The PDK used here is ASAP7 with modified .lib files: the timing, capacitance and power values were changed, while the .lef, .gds and wire RC files are unchanged. All results below are for the modified .lib, and differ from what the original PDK gives.

**src/rtl/line_plotter.sv**
```systemverilog
// rtl/line_plotter.sv - Bresenham line plotter for a 160x120 VGA framebuffer; optional CLEAR_SCREEN_EN adds a full-screen clear
module line_plotter (
    input  logic       clk,
    input  logic       reset,
`ifdef CLEAR_SCREEN_EN
    input  logic       clear,
`endif
    input  logic       start,
    input  logic [7:0] x0,
    input  logic [7:0] x1,
    input  logic [6:0] y0,
    input  logic [6:0] y1,
    input  logic [2:0] colour_in,
    output logic [7:0] x,
    output logic [6:0] y,
    output logic [2:0] colour,
    output logic       plot,
    output logic       busy,
    output logic       done
);

    typedef enum logic [1:0] {
        S_IDLE  = 2'd0,
        S_DRAW  = 2'd1,
        S_DONE  = 2'd2
`ifdef CLEAR_SCREEN_EN
        , S_CLEAR = 2'd3
`endif
    } state_t;

    state_t r_state;
    state_t w_next;

    logic [7:0]  r_x;
    logic [6:0]  r_y;
    logic [7:0]  r_x1;
    logic [6:0]  r_y1;
    logic [2:0]  r_colour;
    logic [10:0] r_dx;
    logic [10:0] r_dy;
    logic [10:0] r_err;
    logic        r_sx_neg;
    logic        r_sy_neg;

    logic [7:0]  w_x0c;
    logic [7:0]  w_x1c;
    logic [6:0]  w_y0c;
    logic [6:0]  w_y1c;
    logic [7:0]  w_dx_abs;
    logic [6:0]  w_dy_abs;
    logic [10:0] w_dx_init;
    logic [10:0] w_dy_init;
    logic [11:0] w_e2;
    logic        w_step_x;
    logic        w_step_y;
    logic [10:0] w_err_next;
    logic        w_at_end;
    logic        w_clear_req;
    logic        w_start_line;

    // Clamp endpoints into the visible area before anything is derived from them
    assign w_x0c = (x0 > 8'd159) ? 8'd159 : x0;
    assign w_x1c = (x1 > 8'd159) ? 8'd159 : x1;
    assign w_y0c = (y0 > 7'd119) ? 7'd119 : y0;
    assign w_y1c = (y1 > 7'd119) ? 7'd119 : y1;

    assign w_dx_abs  = (w_x0c < w_x1c) ? (w_x1c - w_x0c) : (w_x0c - w_x1c);
    assign w_dy_abs  = (w_y0c < w_y1c) ? (w_y1c - w_y0c) : (w_y0c - w_y1c);
    assign w_dx_init = {3'b000, w_dx_abs};
    assign w_dy_init = 11'd0 - {4'b0000, w_dy_abs};

    // e2 is twice err; one extra bit keeps it exact for every legal line
    assign w_e2       = {r_err, 1'b0};
    assign w_step_x   = $signed(w_e2) >= $signed({r_dy[10], r_dy});
    assign w_step_y   = $signed(w_e2) <= $signed({r_dx[10], r_dx});
    assign w_err_next = r_err + (w_step_x ? r_dy : 11'd0) + (w_step_y ? r_dx : 11'd0);
    assign w_at_end   = (r_x == r_x1) && (r_y == r_y1);

`ifdef CLEAR_SCREEN_EN
    assign w_clear_req = clear;
`else
    assign w_clear_req = 1'b0;
`endif
    // A clear request in the same cycle takes priority and drops the line request
    assign w_start_line = start && !w_clear_req;

    // State register
    always_ff @(posedge clk or posedge reset) begin
        if (reset) r_state <= S_IDLE;
        else       r_state <= w_next;
    end

    // Next-state decode
    always_comb begin
        w_next = r_state;
        case (r_state)
            S_IDLE: begin
`ifdef CLEAR_SCREEN_EN
                if (w_clear_req)       w_next = S_CLEAR;
                else
`endif
                if (w_start_line)      w_next = S_DRAW;
            end
            S_DRAW:  if (w_at_end)     w_next = S_DONE;
`ifdef CLEAR_SCREEN_EN
            S_CLEAR: if ((r_x == 8'd159) && (r_y == 7'd119)) w_next = S_DONE;
`endif
            S_DONE:                    w_next = S_IDLE;
            default:                   w_next = S_IDLE;
        endcase
    end

    // Datapath: latch a line in IDLE, walk Bresenham in DRAW, raster-sweep in CLEAR
    always_ff @(posedge clk or posedge reset) begin
        if (reset) begin
            r_x      <= 8'd0;
            r_y      <= 7'd0;
            r_x1     <= 8'd0;
            r_y1     <= 7'd0;
            r_colour <= 3'd0;
            r_dx     <= 11'd0;
            r_dy     <= 11'd0;
            r_err    <= 11'd0;
            r_sx_neg <= 1'b0;
            r_sy_neg <= 1'b0;
        end else begin
            case (r_state)
                S_IDLE: begin
`ifdef CLEAR_SCREEN_EN
                    if (w_clear_req) begin
                        r_x      <= 8'd0;
                        r_y      <= 7'd0;
                        r_colour <= 3'd0;
                    end else
`endif
                    if (w_start_line) begin
                        r_x      <= w_x0c;
                        r_y      <= w_y0c;
                        r_x1     <= w_x1c;
                        r_y1     <= w_y1c;
                        r_colour <= colour_in;
                        r_dx     <= w_dx_init;
                        r_dy     <= w_dy_init;
                        r_err    <= w_dx_init + w_dy_init;
                        r_sx_neg <= !(w_x0c < w_x1c);
                        r_sy_neg <= !(w_y0c < w_y1c);
                    end
                end
                S_DRAW: begin
                    if (!w_at_end) begin
                        r_err <= w_err_next;
                        if (w_step_x) r_x <= r_x + (r_sx_neg ? 8'hFF : 8'h01);
                        if (w_step_y) r_y <= r_y + (r_sy_neg ? 7'h7F : 7'h01);
                    end
                end
`ifdef CLEAR_SCREEN_EN
                S_CLEAR: begin
                    if (r_x == 8'd159) begin
                        if (r_y != 7'd119) begin
                            r_x <= 8'd0;
                            r_y <= r_y + 7'd1;
                        end
                    end else begin
                        r_x <= r_x + 8'd1;
                    end
                end
`endif
                default: ;
            endcase
        end
    end

    assign x      = r_x;
    assign y      = r_y;
    assign colour = r_colour;
`ifdef CLEAR_SCREEN_EN
    assign plot   = (r_state == S_DRAW) || (r_state == S_CLEAR);
`else
    assign plot   = (r_state == S_DRAW);
`endif
    assign busy   = (r_state != S_IDLE);
    assign done   = (r_state == S_DONE);

endmodule
```
**config.mk**
```make
export PLATFORM = asap7
export DESIGN_NAME = line_plotter
export DESIGN_NICKNAME = d
export VERILOG_FILES = /design/src/rtl/line_plotter.sv
export SDC_FILE = /design/constraint.sdc
export NUM_CORES = 1
export LEC_CHECK = 0
export ABC_CLOCK_PERIOD_IN_PS = 820
export BC_NLDM_LIB_FILES = /design/modified/asap7sc7p5t_AO_RVT_FF_nldm_211120.lib /design/modified/asap7sc7p5t_INVBUF_RVT_FF_nldm_220122.lib /design/modified/asap7sc7p5t_OA_RVT_FF_nldm_211120.lib /design/modified/asap7sc7p5t_SIMPLE_RVT_FF_nldm_211120.lib /design/modified/asap7sc7p5t_SEQ_RVT_FF_nldm_220123.lib
export BUFFER_PORTS_ARGS = -buffer_cell BUFx4_ASAP7_75t_R
export CORE_MARGIN = 1
export CORE_UTILIZATION = 53
export CORNER = BC
export CTS_BUF_LIST = BUFx4_ASAP7_75t_R BUFx8_ASAP7_75t_R BUFx16f_ASAP7_75t_R
export CTS_CLUSTER_SIZE = 8
export DETAILED_ROUTE_END_ITERATION = 12
export PLACE_DENSITY_LB_ADDON = 0.15
export SYNTH_ARGS = -nofsm -noshare
export SYNTH_HDL_FRONTEND = slang
export SYNTH_SLANG_ARGS = --single-unit
```
**constraint.sdc**
```tcl
# times in ps, capacitances in fF
create_clock -name clk -period 820 [get_ports clk]
set_clock_uncertainty 20 [all_clocks]
set_input_delay 41 -clock clk [delete_from_list [all_inputs] [get_ports clk]]
set_output_delay 41 -clock clk [all_outputs]
set_load 0.5 [all_outputs]
```
**asap7_excerpts/config.mk**
```make
# From asap7/config.mk (excerpt)
# The design's config.mk overrides what is set with ?=.
export DONT_USE_CELLS          = *x1p*_ASAP7* *xp*_ASAP7*
export DONT_USE_CELLS          += SDF* ICG*
export MIN_ROUTING_LAYER       ?= M2
export MIN_CLK_ROUTING_LAYER   ?= M4
export MAX_ROUTING_LAYER       ?= M7
```
**asap7_excerpts/tech.lef**
```lef
# From asap7/lef/asap7_tech_1x_201209.lef (excerpt)
LAYER M2
  TYPE ROUTING ;
  DIRECTION HORIZONTAL ;
  WIDTH 0.018 ;
  PITCH 0.045 0.036 ;
END M2
LAYER M3
  TYPE ROUTING ;
  DIRECTION VERTICAL ;
  PITCH 0.036 ;
  WIDTH 0.018 ;
END M3
LAYER M4
  TYPE ROUTING ;
  DIRECTION HORIZONTAL ;
  PITCH 0.048 ;
  WIDTH 0.024 ;
END M4
LAYER M5
  TYPE ROUTING ;
  DIRECTION VERTICAL ;
  PITCH 0.048 ;
  WIDTH 0.024 ;
END M5
LAYER M6
  TYPE ROUTING ;
  DIRECTION HORIZONTAL ;
  PITCH 0.064 ;
  WIDTH 0.032 ;
END M6
LAYER M7
  TYPE ROUTING ;
  DIRECTION VERTICAL ;
  PITCH 0.064 ;
  WIDTH 0.032 ;
  TYPE ROUTING ;
  DIRECTION VERTICAL ;
END M7
# From asap7/lef/asap7sc7p5t_28_R_1x_220121a.lef (excerpt)
SITE asap7sc7p5t
  CLASS CORE ;
  SIZE 0.054 BY 0.270 ;
END asap7sc7p5t
```
**asap7_excerpts/setRC.tcl**
```tcl
# From asap7/setRC.tcl (excerpt)
# Resistance in kohm and capacitance in fF, per um of wire. Final timing uses extracted values instead.
set_layer_rc -layer M2 -resistance 4.62311E-02 -capacitance 1.84542E-01
set_layer_rc -layer M3 -resistance 3.63251E-02 -capacitance 1.53955E-01
set_layer_rc -layer M4 -resistance 2.03083E-02 -capacitance 1.89434E-01
set_layer_rc -layer M5 -resistance 1.93005E-02 -capacitance 1.71593E-01
set_layer_rc -layer M6 -resistance 1.18619E-02 -capacitance 1.76146E-01
set_layer_rc -layer M7 -resistance 1.25311E-02 -capacitance 1.47030E-01
set_wire_rc -signal -resistance 3.23151E-02 -capacitance 1.73323E-01
set_wire_rc -clock -resistance 5.13971E-02 -capacitance 1.44549E-01
```
**asap7_excerpts/modified/cells.lib**
```liberty
/* Modified .lib (not the original ASAP7 values) */
/* Excerpt of the modified library that the flow read. Cells: for some kinds of gate, the type with
   the most instances after synthesis of the first run. Some cells of the worst setup path after
   layout of the first run are included. Delay tables are given for some arcs of that path, cut to
   the rows and columns near its slews and loads. Where several tables fit an arc's edges, the
   slowest sets its delay; tables that set no delay on this path are left out. The other tables are
   samples, cut to their first index points. Units and nominal conditions, the same in each file,
   are given once. Other cells, attributes and tables are omitted. */
/* /design/modified/asap7sc7p5t_AO_RVT_FF_nldm_211120.lib (modified) */
library (asap7sc7p5t_AO_RVT_FF_nldm_211120) {
  delay_model : table_lookup;
  capacitive_load_unit (1,ff);
  leakage_power_unit : "1pW";
  time_unit : "1ps";
  voltage_unit : "1V";
  input_threshold_pct_fall : 50;
  input_threshold_pct_rise : 50;
  nom_voltage : 0.77;
  output_threshold_pct_fall : 50;
  output_threshold_pct_rise : 50;
  slew_lower_threshold_pct_fall : 10;
  slew_lower_threshold_pct_rise : 10;
  slew_upper_threshold_pct_fall : 90;
  slew_upper_threshold_pct_rise : 90;
  lu_table_template (delay_template_7x7_x1) {
    variable_1 : input_net_transition;
    variable_2 : total_output_net_capacitance;
  }
  cell (AO21x1_ASAP7_75t_R) {
    area : 0.08748;
    leakage_power () {
      value : 132.044;
    }
    pin (Y) {
      direction : output;
      function : "(A1 * A2) + (B)";
      timing () {
        related_pin : "B";
        timing_sense : positive_unate;
        timing_type : combinational;
        when : "(!A1 * A2)";
        cell_fall (delay_template_7x7_x1) {
          index_1 ("5, 10, 20");
          index_2 ("0.72, 1.44, 2.88");
          values ( \
            "22.329, 25.5817, 31.2323", \
            "23.99, 27.2452, 32.8792", \
            "27.1021, 30.3896, 36.0576" \
          );
        }
      }
    }
    pin (A1) {
      direction : input;
      capacitance : 0.694409;
    }
    pin (A2) {
      direction : input;
      capacitance : 0.710274;
    }
    pin (B) {
      direction : input;
      capacitance : 0.710599;
    }
  }
}
/* /design/modified/asap7sc7p5t_INVBUF_RVT_FF_nldm_220122.lib (modified) */
library (asap7sc7p5t_INVBUF_RVT_FF_nldm_211120) {
  lu_table_template (delay_template_7x7_x1) {
    variable_1 : input_net_transition;
    variable_2 : total_output_net_capacitance;
  }
  cell (BUFx2_ASAP7_75t_R) {
    area : 0.0729;
    leakage_power () {
      value : 109.593;
    }
    pin (Y) {
      direction : output;
      function : "A";
      timing () {
        related_pin : "A";
        timing_sense : positive_unate;
        timing_type : combinational;
        cell_rise (delay_template_7x7_x1) {
          index_1 ("5, 10");
          index_2 ("1.44, 2.88");
          values ( \
            "20.5328, 24.2333", \
            "23, 26.691" \
          );
        }
      }
    }
    pin (A) {
      direction : input;
      capacitance : 0.565501;
    }
  }
  cell (INVx1_ASAP7_75t_R) {
    area : 0.04374;
    leakage_power () {
      value : 74.0388;
    }
    pin (Y) {
      direction : output;
      function : "!A";
      timing () {
        related_pin : "A";
        timing_sense : negative_unate;
        timing_type : combinational;
        cell_fall (delay_template_7x7_x1) {
          index_1 ("20, 40, 80");
          index_2 ("1.44, 2.88, 5.76");
          values ( \
            "14.2243, 20.1025, 29.7489", \
            "18.2234, 26.172, 38.1499", \
            "23.135, 33.6294, 49.8777" \
          );
        }
      }
    }
    pin (A) {
      direction : input;
      capacitance : 0.731576;
    }
  }
}
/* /design/modified/asap7sc7p5t_OA_RVT_FF_nldm_211120.lib (modified) */
library (asap7sc7p5t_OA_RVT_FF_nldm_211120) {
  lu_table_template (delay_template_7x7_x1) {
    variable_1 : input_net_transition;
    variable_2 : total_output_net_capacitance;
  }
  cell (OA211x2_ASAP7_75t_R) {
    area : 0.11664;
    pin (Y) {
      direction : output;
      function : "(A1 * B * C) + (A2 * B * C)";
      timing () {
        related_pin : "A2";
        timing_sense : positive_unate;
        timing_type : combinational;
        cell_fall (delay_template_7x7_x1) {
          index_1 ("10, 20, 40, 80");
          index_2 ("1.44, 2.88, 5.76");
          values ( \
            "24.0287, 26.8705, 31.5132", \
            "27.149, 29.9912, 34.583", \
            "32.8999, 35.7188, 40.3345", \
            "41.485, 44.4767, 49.3225" \
          );
        }
      }
    }
    pin (A1) {
      direction : input;
      capacitance : 0.519519;
    }
    pin (A2) {
      direction : input;
      capacitance : 0.547602;
    }
    pin (B) {
      direction : input;
      capacitance : 0.419536;
    }
    pin (C) {
      direction : input;
      capacitance : 0.429371;
    }
  }
  cell (OA21x2_ASAP7_75t_R) {
    area : 0.10206;
    leakage_power () {
      value : 177.589;
    }
    pin (Y) {
      direction : output;
      function : "(A1 * B) + (A2 * B)";
    }
    pin (A1) {
      direction : input;
      capacitance : 0.593623;
    }
    pin (A2) {
      direction : input;
      capacitance : 0.62255;
    }
    pin (B) {
      direction : input;
      capacitance : 0.610868;
    }
  }
}
/* /design/modified/asap7sc7p5t_SIMPLE_RVT_FF_nldm_211120.lib (modified) */
library (asap7sc7p5t_SIMPLE_RVT_FF_nldm_250407) {
  lu_table_template (delay_template_7x7) {
    variable_1 : input_net_transition;
    variable_2 : total_output_net_capacitance;
  }
  power_lut_template (power_template_7x7) {
    variable_1 : input_transition_time;
    variable_2 : total_output_net_capacitance;
  }
  cell (AND2x2_ASAP7_75t_R) {
    area : 0.08748;
    cell_leakage_power : 195.574;
    leakage_power () {
      value : 195.574;
    }
    pin (Y) {
      direction : output;
      function : "(A * B)";
      timing () {
        related_pin : "B";
        timing_sense : positive_unate;
        timing_type : combinational;
        cell_rise (delay_template_7x7) {
          index_1 ("5, 10, 20");
          index_2 ("1.44, 2.88");
          values ( \
            "14.5526, 17.064", \
            "16.0074, 18.5079", \
            "18.674, 21.1732" \
          );
        }
      }
    }
    pin (A) {
      direction : input;
      capacitance : 0.531595;
    }
    pin (B) {
      direction : input;
      capacitance : 0.54239;
    }
  }
  cell (MAJx2_ASAP7_75t_R) {
    area : 0.13122;
    cell_leakage_power : 289.919;
    leakage_power () {
      value : 289.919;
    }
    pin (Y) {
      direction : output;
      function : "(A * B) + (A * C) + (B * C)";
      timing () {
        related_pin : "C";
        timing_sense : positive_unate;
        timing_type : combinational;
        when : "(!A * B)";
        cell_fall (delay_template_7x7) {
          index_1 ("10, 20, 40");
          index_2 ("1.44, 2.88");
          values ( \
            "24.7909, 27.8168", \
            "27.6974, 30.7169", \
            "32.386, 35.4859" \
          );
        }
      }
      internal_power () {
        related_pin : "C";
        rise_power (power_template_7x7) {
          index_1 ("5, 10, 20");
          index_2 ("1.44, 2.88, 5.76");
          values ( \
            "0.648351, 0.664922, 0.68699", \
            "0.639723, 0.656593, 0.680494", \
            "0.630667, 0.645244, 0.666038" \
          );
        }
      }
    }
    pin (A) {
      direction : input;
      capacitance : 0.778905;
    }
    pin (B) {
      direction : input;
      capacitance : 1.47583;
    }
    pin (C) {
      direction : input;
      capacitance : 1.27093;
    }
  }
  cell (NAND2x1_ASAP7_75t_R) {
    area : 0.08748;
    cell_leakage_power : 108.804;
    leakage_power () {
      value : 108.804;
    }
    pin (Y) {
      direction : output;
      function : "(!A) + (!B)";
      timing () {
        related_pin : "A";
        timing_sense : negative_unate;
        timing_type : combinational;
        cell_rise (delay_template_7x7) {
          index_1 ("5, 10");
          index_2 ("0.72, 1.44, 2.88");
          values ( \
            "7.44474, 9.36691, 13.1033", \
            "9.01822, 10.9519, 14.7137" \
          );
        }
      }
    }
    pin (A) {
      direction : input;
      capacitance : 0.960292;
    }
    pin (B) {
      direction : input;
      capacitance : 0.961689;
    }
  }
  cell (NOR2x1_ASAP7_75t_R) {
    area : 0.08748;
    cell_leakage_power : 88.5347;
    leakage_power () {
      value : 88.5347;
    }
    pin (Y) {
      direction : output;
      function : "(!A * !B)";
      timing () {
        related_pin : "A";
        timing_sense : negative_unate;
        timing_type : combinational;
        cell_rise (delay_template_7x7) {
          index_1 ("5, 10");
          index_2 ("0.72, 1.44, 2.88");
          values ( \
            "6.0407, 7.72253, 11.012", \
            "7.12574, 8.86125, 12.1671" \
          );
        }
      }
    }
    pin (A) {
      direction : input;
      capacitance : 0.947813;
    }
    pin (B) {
      direction : input;
      capacitance : 0.960645;
    }
  }
  cell (OR2x2_ASAP7_75t_R) {
    area : 0.08748;
    cell_leakage_power : 112.139;
    leakage_power () {
      value : 112.139;
    }
    pin (Y) {
      direction : output;
      function : "(A) + (B)";
      timing () {
        related_pin : "B";
        timing_sense : positive_unate;
        timing_type : combinational;
        cell_fall (delay_template_7x7) {
          index_1 ("20, 40, 80");
          index_2 ("1.44, 2.88");
          values ( \
            "24.479, 27.3557", \
            "29.9198, 32.9015", \
            "37.4309, 40.5624" \
          );
        }
      }
    }
    pin (A) {
      direction : input;
      capacitance : 0.591343;
    }
    pin (B) {
      direction : input;
      capacitance : 0.589203;
    }
  }
  cell (TIEHIx1_ASAP7_75t_R) {
    area : 0.04374;
    cell_leakage_power : 1.13295;
    leakage_power () {
      value : 1.13295;
    }
    pin (H) {
      direction : output;
      function : "1";
    }
  }
  cell (XNOR2x2_ASAP7_75t_R) {
    area : 0.16038;
    cell_leakage_power : 322.623;
    leakage_power () {
      value : 322.623;
    }
    pin (Y) {
      direction : output;
      function : "(A * B) + (!A * !B)";
      timing () {
        related_pin : "A";
        timing_sense : non_unate;
        timing_type : combinational;
        cell_rise (delay_template_7x7) {
          index_1 ("5, 10, 20");
          index_2 ("1.44, 2.88, 5.76");
          values ( \
            "30.8956, 34.274, 40.3395", \
            "32.6171, 36.0036, 42.063", \
            "35.6302, 39.0124, 45.0874" \
          );
        }
      }
      internal_power () {
        related_pin : "B";
        rise_power (power_template_7x7) {
          index_1 ("5, 10, 20");
          index_2 ("1.44, 2.88");
          values ( \
            "1.30689, 1.32751", \
            "1.2944, 1.31379", \
            "1.28683, 1.30661" \
          );
        }
      }
    }
    pin (A) {
      direction : input;
      capacitance : 1.2554;
    }
    pin (B) {
      direction : input;
      capacitance : 1.17663;
    }
  }
}
/* /design/modified/asap7sc7p5t_SEQ_RVT_FF_nldm_220123.lib (modified) */
library (asap7sc7p5t_SEQ_RVT_FF_nldm_220123) {
  lu_table_template (delay_template_7x7) {
    variable_1 : input_net_transition;
    variable_2 : total_output_net_capacitance;
  }
  power_lut_template (passive_power_template_7x1) {
    variable_1 : input_transition_time;
  }
  cell (DFFASRHQNx1_ASAP7_75t_R) {
    area : 0.37908;
    leakage_power () {
      value : 230.712;
    }
    pin (QN) {
      direction : output;
      function : "IQN";
      timing () {
        related_pin : "CLK";
        timing_sense : non_unate;
        timing_type : rising_edge;
        cell_rise (delay_template_7x7) {
          index_1 ("20, 40, 80");
          index_2 ("1.44, 2.88, 5.76");
          values ( \
            "39.7912, 44.9816, 53.5959", \
            "43.286, 48.4778, 57.0915", \
            "47.8695, 53.0582, 61.6666" \
          );
        }
      }
    }
    pin (CLK) {
      direction : input;
      capacitance : 0.472963;
      internal_power () {
        when : "(!D * !RESETN * !SETN * !QN)";
        rise_power (passive_power_template_7x1) {
          index_1 ("5, 10, 20");
          values ( \
            "0.25422, 0.250542, 0.246979" \
          );
        }
      }
    }
    pin (D) {
      direction : input;
      capacitance : 0.586023;
    }
    pin (RESETN) {
      direction : input;
      capacitance : 0.754734;
    }
    pin (SETN) {
      direction : input;
      capacitance : 1.09459;
    }
    ff (IQN,IQNN) {
      clear : "!SETN";
      clocked_on : "CLK";
      next_state : "!D";
      preset : "!RESETN";
    }
  }
}
```
The following results are with the modified .lib, not the original.
Word level (Yosys, flattened, before mapping)

Cells that the tools add are included.

$add $sub $neg: 10
$lt $le $gt $ge: 8
Eq/ne operators: 9
Multiplexer cells: 24
Reductions and logical operators: 11

Operators by type and width:

| operator                                                           | number |
|---|---|
| 8-bit 2-to-1 mux                                                   | 8 |
| 7-bit 2-to-1 mux                                                   | 7 |
| 11-bit 2-to-1 mux                                                  | 3 |
| 11-bit one-hot mux with 2 select lines                             | 1 |
| 8-bit greater-than comparator (second input constant)              | 2 |
| 8-bit one-hot mux with 2 select lines                              | 1 |
| 8-bit subtractor                                                   | 2 |
| 7-bit greater-than comparator (second input constant)              | 2 |
| 7-bit one-hot mux with 2 select lines                              | 1 |
| 7-bit subtractor                                                   | 2 |
| 12-bit by 8-bit greater-or-equal comparator with 1-bit output      | 1 |
| 12-bit by 9-bit <= comparator with 1-bit output                    | 1 |
| 11-bit adder                                                       | 1 |
| 11-bit by 8-bit adder with 11-bit output                           | 1 |
| 9-bit by 8-bit adder with 10-bit output                            | 1 |
| 8-bit adder                                                        | 1 |
| 8-bit == test                                                      | 1 |
| 8-bit less-than comparator                                         | 1 |
| 4-bit AND reduction                                                | 2 |
| 1-bit by 7-bit subtractor with 8-bit output (first input constant) | 1 |
| 7-bit adder                                                        | 1 |
| 7-bit == test                                                      | 1 |
| 7-bit less-than comparator                                         | 1 |
| 2-bit by 1-bit != test with 1-bit output (second input constant)   | 3 |
| other kinds (11)                                                   | 16 |

Flip-flop bits (word level): 64
Input port bits: 36
Output and inout port bits: 21
Logic and storage cells: 73

Logic depth before layout (Yosys ltp)

Gate-level depths: netlist of the first run.

Depth after elaboration: 8
Gate-level depth with buffers: 25
Gate-level depth less buffers: 24

Worst setup path before layout of the first run

Ideal clock, no wire load.

Path type: reg-to-reg
From: register r_err[1]
To: register r_err[9]
Setup time: 13.1 ps
Arrival time: 687.7 ps
Slack: 99.2 ps
Cell stages (with the launch flop): 25
Buffers on the path: 1
Cell sequence: DFFASRHQNx1 INVx1 OA211x2 AO21x1 MAJx2 MAJx2 MAJx2 MAJx2 MAJx2 OA21x2 BUFx2 OR2x2 FAx1 FAx1 INVx1 MAJx2 MAJx2 MAJx2 MAJx2 INVx1 MAJx2 MAJx2 XNOR2x2 AND2x2 OA22x2

Word-level cells in the longest chain between the ends: 6

RTL lines:

| what                                                          | RTL line | RTL |
|---|---|---|
| start: declaration                                            | 41       | `logic [10:0] r_err;` |
| start signal: assignment                                      | 144      | `r_err <= w_dx_init + w_dy_init;` |
| start signal: assignment                                      | 151      | `r_err <= w_err_next;` |
| 12-bit by 8-bit greater-or-equal comparator with 1-bit output | 74       | `assign w_step_x = $signed(w_e2) >= $signed({r_dy[10], r_dy});` |
| 11-bit 2-to-1 mux                                             | 76       | `assign w_err_next = r_err + (w_step_x ? r_dy : 11'd0) + (w_step_y ? r_dx : 11'd0);` |
| 11-bit adder                                                  | 76       |  |
| 11-bit by 8-bit adder with 11-bit output *                    | 76       |  |
| 11-bit 2-to-1 mux *                                           | 150      | `if (!w_at_end) begin` |
| 11-bit one-hot mux with 2 select lines *                      | 127      | `case (r_state)` |

Mark *: on every way between the ends. The rest lies on a longest branch, timed or not. The select of a mux whose other input is x is not followed.
A chain may end at the register's enable or synchronous reset.

Final worst setup path of the first run

Ends and elaborated chain as after synthesis.

Cells and area after synthesis of the first run, for the excerpt's cell types

Instances and area:

| cell type        | number | area of all instances (um2) |
|---|---|---|
| INVx1            | 73     | 3.193 |
| DFFASRHQNx1      | 64     | 24.261 |
| XNOR2x2          | 48     | 7.698 |
| OA21x2           | 42     | 4.287 |
| AO21x1           | 42     | 3.674 |
| NAND2x1          | 38     | 3.324 |
| MAJx2            | 35     | 4.593 |
| NOR2x1           | 31     | 2.712 |
| OA211x2          | 30     | 3.499 |
| OR2x2            | 28     | 2.449 |
| AND2x2           | 25     | 2.187 |
| BUFx2            | 20     | 1.458 |
| TIEHIx1          | 1      | 0.044 |
| other types (35) | 193    | 25.617 |
| total            | 670    | 88.996 |

Slew, load and delay along the final worst setup path of the first run

Loads are pin plus wire capacitance. Wire resistance can move a delay away from a plain table lookup.

Path type: reg-to-reg
Launch clock arrival: 79.4 ps

Arcs:

| cell type   | pins      | edges        | wire delay to the input (ps) | input slew (ps) | load capacitance (fF) | cell delay (ps) |
|---|---|---|---|---|---|---|
| DFFASRHQNx1 | CLK to QN | rise to rise | 0.0                          | 27.9            | 3.38                  | 47.8 |
| INVx1       | A to Y    | rise to fall | 0.2                          | 27.4            | 3.29                  | 23.7 |
| OA211x2     | A2 to Y   | fall to fall | 0.2                          | 31.4            | 0.84                  | 29.2 |
| AO21x1      | B to Y    | fall to fall | 0.1                          | 9.8             | 1.33                  | 26.6 |
| MAJx2       | C to Y    | fall to fall | 0.1                          | 15.8            | 1.33                  | 26.2 |
| MAJx2       | C to Y    | fall to fall | 0.1                          | 10.4            | 1.36                  | 24.7 |
| MAJx2       | C to Y    | fall to fall | 0.1                          | 10.7            | 1.38                  | 24.8 |
| MAJx2       | C to Y    | fall to fall | 0.1                          | 10.8            | 1.40                  | 24.9 |
| MAJx2       | C to Y    | fall to fall | 0.2                          | 10.8            | 0.66                  | 23.4 |
| OA21x2      | A2 to Y   | fall to fall | 0.0                          | 8.5             | 7.06                  | 26.4 |
| OR2x2       | B to Y    | fall to fall | 0.5                          | 23.1            | 2.68                  | 27.8 |
| FAx1        | B to SN   | fall to fall | 0.1                          | 13.5            | 4.35                  | 87.0 |
| FAx1        | B to CON  | fall to rise | 0.2                          | 105.3           | 0.82                  | 42.6 |
| INVx1       | A to Y    | rise to fall | 0.1                          | 52.9            | 2.32                  | 25.0 |
| MAJx2       | A to Y    | fall to fall | 0.2                          | 32.7            | 1.33                  | 31.3 |
| MAJx2       | C to Y    | fall to fall | 0.1                          | 11.8            | 2.73                  | 27.9 |
| MAJx2       | C to Y    | fall to fall | 0.2                          | 16.8            | 1.42                  | 26.7 |
| MAJx2       | C to Y    | fall to fall | 0.1                          | 13.0            | 2.13                  | 27.0 |
| INVx1       | A to Y    | fall to rise | 0.1                          | 15.1            | 1.33                  | 13.7 |
| MAJx2       | C to Y    | rise to rise | 0.1                          | 16.9            | 1.33                  | 23.0 |
| MAJx2       | C to Y    | rise to rise | 0.1                          | 13.2            | 1.30                  | 22.1 |
| XNOR2x2     | A to Y    | rise to rise | 0.1                          | 12.4            | 0.62                  | 31.4 |
| AND2x2      | B to Y    | rise to rise | 0.0                          | 9.7             | 0.72                  | 14.6 |
| OA22x2      | B2 to Y   | rise to rise | 0.1                          | 9.3             | 0.63                  | 16.1 |

Arrival time: 776.4 ps
Data required time: 866.7 ps
Slack: 90.3 ps

The following results are with the modified .lib, not the original.
==> impl_metrics.env, run 1 <==
export IMPL_status="complete, no violations"
export IMPL_grt_use_m4_pct=2.41
export IMPL_synthFlopType="DFFASRHQNx1"
export IMPL_ios=57
export IMPL_clkTransAtPathRegs_ps=28
export IMPL_synth_seq_cells=64
export IMPL_grt_max_degree=65
export IMPL_insertion_delay_ps=80
export IMPL_place_area_um2=97.1
export IMPL_start_util_pct=54.3
export IMPL_num_vias=6699
export IMPL_syn_avg_cell_area_um2=0.133
export IMPL_slew_headroom_pct=24.9
export IMPL_finalHoldViolations=0
export IMPL_fin_crit_ps=730
export IMPL_tritoncts="done"
export IMPL_yosys_warnings=1
export IMPL_pwr_share_clk_pct=8.5
export IMPL_postSynthCellCount=670
export IMPL_busiest_layer="M2"
export IMPL_switchingPower_mw=0.439
export IMPL_synth_compound_area_share_pct=24.9
export IMPL_dieArea_um2=224
export IMPL_num_rows=47
export IMPL_synth_comb_area_leader="compound AO/OA/AOI/OAI gates"
export IMPL_firstDrtPassIters=6
export IMPL_worstHoldPathType="in2reg"
export IMPL_internal_power_mw=0.658
export IMPL_antennaDiodeCount=0
export IMPL_numCtsBuffers=9
export IMPL_synth_area_um2=89.0
export IMPL_postCtsSetupBuffers=0
export IMPL_drt_iter0_markers=167
export IMPL_worstPathMaxFanout=9
export IMPL_finalSetupViolCount=0
export IMPL_fin_hold_ws_ps=4.29
export IMPL_yosys_area_share_simple_pct=19.6
export IMPL_reg2reg_depth=23
export IMPL_ctsResizeCount=0
export IMPL_final_net_count=851
export IMPL_design_area_um2=101
export IMPL_max_slew_worst_pin_slew_ps=240
export IMPL_core_area_um2=164
export IMPL_dieHeight_um=15.0
export IMPL_combPwrFrac_pct=77.3
export IMPL_drc=0
export IMPL_fin_crit_sh_pct=89.0
export IMPL_fin_setup_tns_ps=0
export IMPL_grt_pass1_wl_um=3050
export IMPL_synth_fa_ha_area_share_pct=9.52
export IMPL_rsz0062_at_grt="no"
export IMPL_cts_num_sinks=64
export IMPL_drive_gt1_share_pct=42.7
export IMPL_vdd_ir_drop_max_mv=3.35
export IMPL_gp_congestion=0.607
export IMPL_m3_usage_pct=21.9
export IMPL_p_seq_share_pct=14.1
export IMPL_final_antenna_net_count=0
export IMPL_startpoint_type="flop"
export IMPL_clockBufferDepth=2
export IMPL_grt_use_m2_pct=23.1
export IMPL_cts_htree_levels=3
export IMPL_port_buffers=56
export IMPL_worst_ep_arrival_time_ps=776
export IMPL_drv_slew=0
export IMPL_wl_per_cell_um=2.13
export IMPL_die_w_um=15.0
export IMPL_p_per_area_nw_per_um2=10800
export IMPL_avgViaCountPerCell=7.48
export IMPL_async_flop_share_pct=100
export IMPL_grt_overflow=0
export IMPL_ys_seq_area_share_pct=27.3
export IMPL_dp_hpwl_um=1440
export IMPL_endpoint_kind="flop"
export IMPL_max_freq_ghz=1.37
export IMPL_wl_um=1910
export IMPL_p_leak_nw=106
export IMPL_path_class="reg2reg"
export IMPL_grt_pass1_vias=6207
export IMPL_cp_data_required_time_ps=867
export IMPL_whs_path_depth=4
export IMPL_syn2layout_area_growth_pct=13.6
export IMPL_root_buffer="BUFx4"
export IMPL_synth_xor_xnor_area_share_pct=11.2
export IMPL_drv_cap=0
export IMPL_sw_frac_of_total_pct=40.0
export IMPL_hold_buffers=27
export IMPL_grt_util_all_layers_pct=10.5
export IMPL_synthDistinctLibCells=48
==> cells by family (layout without fill, tap and decap cells) <==
family,Yosys count,after routing
AOI/OAI and AO/OA,192,192
and+or+nand+nor,188,188
buffers and inverters,109,177
DFF,64,64
xor gates and xnor gates,62,62
adders and majority gates,54,54
other,1,64
==> power by group through the flow <==
stage	logic, mW	registers [mW]	clock network (mW)
after CTS	0.847	0.155	0.0945
after floorplan	0.779	0.147	0
final	0.848	0.155	0.0936
after global placement	0.833	0.157	0
after global routing	0.879	0.157	0.0984
after detailed placement	0.842	0.157	0
==> critical path, stage by stage, from the launching register on <==
cell,delay (ps)
DFFASRHQNx1,48
INVx1,24
OA211x2,29
AO21x1,27
MAJx2,26
MAJx2,25
MAJx2,25
MAJx2,25
MAJx2,23
OA21x2,26
OR2x2,28
FAx1,87
FAx1,43
INVx1,25
MAJx2,31
MAJx2,28
MAJx2,27
MAJx2,27
INVx1,14
MAJx2,23
MAJx2,22
XNOR2x2,31
AND2x2,15
OA22x2,16
==> synth_stat cells, types with 2 or more instances <==
| master | count | area, um2 |
|---|---|---|
| XNOR2x2 | 48 | 7.70 |
| AO21x1 | 42 | 3.67 |
| OR4x1 | 6 | 0.612 |
| AND5x1 | 2 | 0.233 |
| AO22x1 | 5 | 0.656 |
| NOR3x1 | 2 | 0.321 |
| AND2x2 | 25 | 2.19 |
| OA21x2 | 42 | 4.29 |
| BUFx6f | 7 | 1.02 |
| AO22x2 | 2 | 0.292 |
| AOI211x1 | 3 | 0.525 |
| OR2x2 | 28 | 2.45 |
| OA211x2 | 30 | 3.50 |
| FAx1 | 19 | 3.88 |
| XOR2x2 | 10 | 1.60 |
| OAI22x1 | 4 | 0.583 |
| BUFx8 | 2 | 0.350 |
| OR3x1 | 15 | 1.31 |
| INVx1 | 73 | 3.19 |
| OR5x1 | 2 | 0.233 |
| NOR2x1 | 31 | 2.71 |
| MAJx2 | 35 | 4.59 |
| NAND3x1 | 7 | 1.12 |
| DFFASRHQNx1 | 64 | 24.3 |
| AO221x2 | 3 | 0.481 |
| AO32x1 | 6 | 0.700 |
| BUFx3 | 5 | 0.437 |
| AOI21x1 | 22 | 2.57 |
| AND3x1 | 21 | 1.84 |
| XNOR2x1 | 4 | 0.700 |
| AO21x2 | 3 | 0.306 |
| BUFx2 | 20 | 1.46 |
| OAI21x1 | 17 | 1.98 |
| AND4x1 | 9 | 0.919 |
| OA221x2 | 3 | 0.700 |
| NAND2x1 | 38 | 3.32 |
| AO31x2 | 2 | 0.467 |
| AO211x2 | 2 | 0.467 |
| AOI22x1 | 2 | 0.292 |
==> layer usage <==
metal | vias up | wire length (um)
M2 | 3801 | 669
M4 | 67 | 168
M3 | 383 | 996
M7 | - | 0
M1 | 2448 | -
M5 | 0 | 74
M6 | 0 | 0
==> metrics by stage <==
| stage | power (mW) | utilization (%) | setup slack [ps] | cells |
|---|---|---|---|---|
| 5_1_grt | 1.13 | 61.7 | 69.7 | 895 |
| 2_1_floorplan | 0.926 | - | 99.2 | 733 |
| 6_report | 1.10 | 61.7 | 90.3 | 895 |
| 3_5_place_dp | 0.999 | 59.3 | 98.5 | 851 |
| 3_3_place_gp | 0.990 | 59.3 | 107 | 851 |
| 4_1_cts | 1.10 | 61.7 | 92.1 | 894 |
==> registers in the layout, summed over array words and instances (netlist names) <==
register	cells
y	7
r_x1	8
r_sy_neg	1
r_err	11
r_state	2
x	8
r_sx_neg	1
r_y1	7
r_dx	8
colour	3
r_dy	8
==> cell type report <==
class / instances / area [um2]
inverter: 74 / 3.27
multi-input combinational: 496 / 58.1
tie: 64 / 2.80
clock buffer: 11 / 1.56
tap: 94 / 2.74
clock inverter: 5 / 0.365
fill: 913 / 62.7
timing repair buffer: 87 / 8.02
sequential: 64 / 24.3
==> worst paths after layout <==
path,start,to,slack [ps]
worst min-delay path,y1[2],r_y1[2],4
worst max-delay path,r_err[1],r_err[9],90
min in group asynchronous,reset,r_err[10],22
max in group asynchronous,reset,x[1],701
worst min register to register,y[6],y[6],22
worst max register to register,r_err[1],r_err[9],90
==> layout by cell type, fill, tap and decap left out, types with 3 or more instances in the layout <==
master,n
XOR2x2,10
XNOR2x2,48
NOR2x1,31
NAND3x1,7
TIEHIx1,64
MAJx2,35
AND3x1,21
AO21x1,42
AO32x1,6
AO221x2,3
DFFASRHQNx1,64
INVx2,4
OAI21x1,17
AO21x2,3
AOI211x1,3
XNOR2x1,4
OR3x1,15
BUFx3,3
OA211x2,30
OR2x2,28
INVx1,72
OR4x1,6
AND4x1,9
OA221x2,3
BUFx2,28
AO22x1,5
FAx1,19
BUFx4,65
NAND2x1,38
AND2x2,25
OAI22x1,4
OA21x2,42
AOI21x1,22
(Power assumes the default switching activity.)
==> inputs of run 2 (changes only) <==
Settings changed: ABC_AREA from default to 1, CORE_MARGIN 1 to default.
The following results are with the modified .lib, not the original.
==> impl_metrics.env, run 2 <==
export IMPL_status="complete, no violations"
export IMPL_finalSetupViolCount=0
export IMPL_port_buffers=56
export IMPL_drv_slew=0
export IMPL_async_flop_share_pct=100
export IMPL_reg2reg_depth=22
export IMPL_yosys_warnings=1
export IMPL_die_w_um=15.8
export IMPL_synthTopCellsByCount="NOR2x1, INVx1, NAND2x1"
export IMPL_slew_headroom_pct=28.5
export IMPL_rsz0062_at_grt="no"
export IMPL_synth_top_area_cell="DFFASRHQNx1"
export IMPL_endpoint_kind="flop"
export IMPL_grt_util_all_layers_pct=10.0
export IMPL_clkTransAtPathRegs_ps=26
export IMPL_mostFrequentLayoutCells="NOR2x1, INVx1, NAND2x1"
export IMPL_path_class="reg2reg"
export IMPL_synthFlopType="DFFASRHQNx1"
export IMPL_num_vias=7168
export IMPL_drt_iter0_markers=128
export IMPL_cts_htree_levels=3
export IMPL_fin_crit_ps=613
export IMPL_synth_most_common_cell="NOR2x1"
export IMPL_worstHoldPathType="in2reg"
export IMPL_start_util_pct=54.4
export IMPL_rrSetupSlack_ps=207
export IMPL_p_per_area_nw_per_um2=11700
export IMPL_dp_hpwl_um=1540
export IMPL_numCtsBuffers=9
export IMPL_synthDistinctLibCells=38
export IMPL_grt_pass1_wl_um=3210
export IMPL_fillers=1105
export IMPL_syn_avg_cell_area_um2=0.119
export IMPL_cts_num_sinks=64
export IMPL_final_antenna_net_count=0
export IMPL_worstPathMaxFanout=5
export IMPL_finalHoldViolations=0
export IMPL_drive_gt1_share_pct=29.6
export IMPL_fin_crit_sh_pct=74.8
export IMPL_crit_chain="INVx1 -> AO22x1 -> OAI22x1 -> AO221x1 -> OA21x2 -> OA21x2 -> NOR2x1 -> INVx1 -> NAND2x1 -> FAx1 -> FAx1 -> OA211x2 -> AO21x1 -> INVx1 -> AO21x1 -> INVx1 -> MAJx2 -> OAI21x1 -> AND2x2 -> OAI21x1 -> NOR2x1 -> NOR2x1"
export IMPL_postSynthCellCount=847
export IMPL_tritoncts="done"
export IMPL_final_net_count=1049
export IMPL_wl_um=1940
export IMPL_num_rows=50
export IMPL_path_common_cell="INVx1"
export IMPL_drc=0
export IMPL_critical_path_max_stage_delay_ps=90
export IMPL_postCtsSetupBuffers=0
export IMPL_gp_congestion=0.558
export IMPL_worst_ep_arrival_time_ps=660
export IMPL_max_freq_ghz=1.63
export IMPL_antennaDiodeCount=0
export IMPL_whs_path_depth=5
export IMPL_max_slew_worst_pin_slew_ps=229
export IMPL_vdd_ir_drop_max_mv=3.53
export IMPL_dr_wl_m4_um=165
export IMPL_firstDrtPassIters=4
export IMPL_dieHeight_um=15.8
export IMPL_syn2layout_area_growth_pct=13.9
export IMPL_fin_hold_ws_ps=3.09
export IMPL_wl_per_cell_um=1.76
export IMPL_dp_slack_ps=212
export IMPL_largest_register_ffs=11
export IMPL_drv_cap=0
export IMPL_yosys_top_cells_area="DFFASRHQNx1, NOR2x1, OAI21x1"
export IMPL_avgViaCountPerCell=6.52
export IMPL_clockBufferDepth=2
export IMPL_synth_seq_cells=64
export IMPL_p_leak_nw=111
export IMPL_largest_register="r_err"
export IMPL_routed_wl_m3_um=965
export IMPL_synth_area_um2=101
export IMPL_ios=57
export IMPL_dieArea_um2=250
export IMPL_root_buffer="BUFx4"
export IMPL_startpoint_type="flop"
export IMPL_core_area_um2=186
export IMPL_grt_overflow=0
export IMPL_slowest_stage="FAx1"
export IMPL_worst_slack_ps=207
export IMPL_insertion_delay_ps=79
export IMPL_cp_data_required_time_ps=867
export IMPL_grt_pass1_vias=6734
export IMPL_synth_top_area_share_pct=24.0
export IMPL_final_common_cell="NOR2x1"
export IMPL_ys_seq_area_share_pct=24.0
export IMPL_drt_m2_wl_um=756
export IMPL_fin_setup_tns_ps=0
export IMPL_grt_max_degree=49
run 2: cells by family after synthesis:
group | synth area share [%]
XOR/XNOR | 6.84
AO/OA/AOI/OAI | 20.1
flip-flops | 24.0
other | 0.0433
buffers and inverters | 7.61
AND/OR/NAND/NOR | 37.0
adder cells (fa/ha/maj) | 4.36
run 2: layout make-up:
class,instances,area (um2),area share (%)
clock buffers,10,1.02,0.886
tie cells,64,2.80,2.43
flip-flops and latches,64,24.3,21.1
multi-input cells,629,69.1,60.0
inverters,130,6.01,5.22
clock inverters,6,0.408,0.354
well taps,100,2.92,2.53
repair buffers,96,8.68,7.53
run 2: final timing paths:
kind,to,startpoint
hold reg to reg,y[1],y[1]
min in group asynchronous,y[1],reset
max in group asynchronous,r_err[10],reset
hold / removal,y[6],y0[6]
setup / recovery,r_err[9],r_err[2]
setup reg to reg,r_err[9],r_err[2]
run 2: layer usage:
metal	global-route usage (%)	vias up	share of wire [%]
M3	20.2	294	50
M5	2.48	0	2.4
M6	0	0	0
M1	-	2864	-
M4	2.10	44	8.5
M7	0	-	0
M2	23.9	3966	39
run 2: worst max-delay path: cells and delay by family, from the launching register on:
| family | cells | cell delay [ps] |
|---|---|---|
| AO/OA/AOI/OAI | 10 | 209 |
| adder cells (fa/ha/maj) | 3 | 166 |
| buffers and inverters | 4 | 82 |
| AND/OR/NAND/NOR | 5 | 71 |
| flip-flops | 1 | 51 |
run 2: repair_timing:
| action | in CTS | in global routing |
|---|---|---|
| hold buffers | 37 | 0 |
| gates resized for setup | 0 | 0 |
| endpoints found under the hold margin | 47 | 0 |
run 2: through the flow:
step / power (mW) / cell area [um2] / std cells / util (%)
6_report: 1.35 / 115 / 1099 / 62.0
2_1_floorplan: 1.16 / 104 / 910 / -
3_5_place_dp: 1.27 / 111 / 1046 / 59.7
3_3_place_gp: 1.27 / 111 / 1046 / 59.7
4_1_cts: 1.35 / 115 / 1099 / 62.0
5_1_grt: 1.41 / 115 / 1099 / 62.0
run 2: power by group:
group,switching (mW),total [mW],internal (mW)
clock,0.0457,0.0747,0.0289
combinational,0.500,1.03,0.529
sequential,0.0827,0.244,0.162
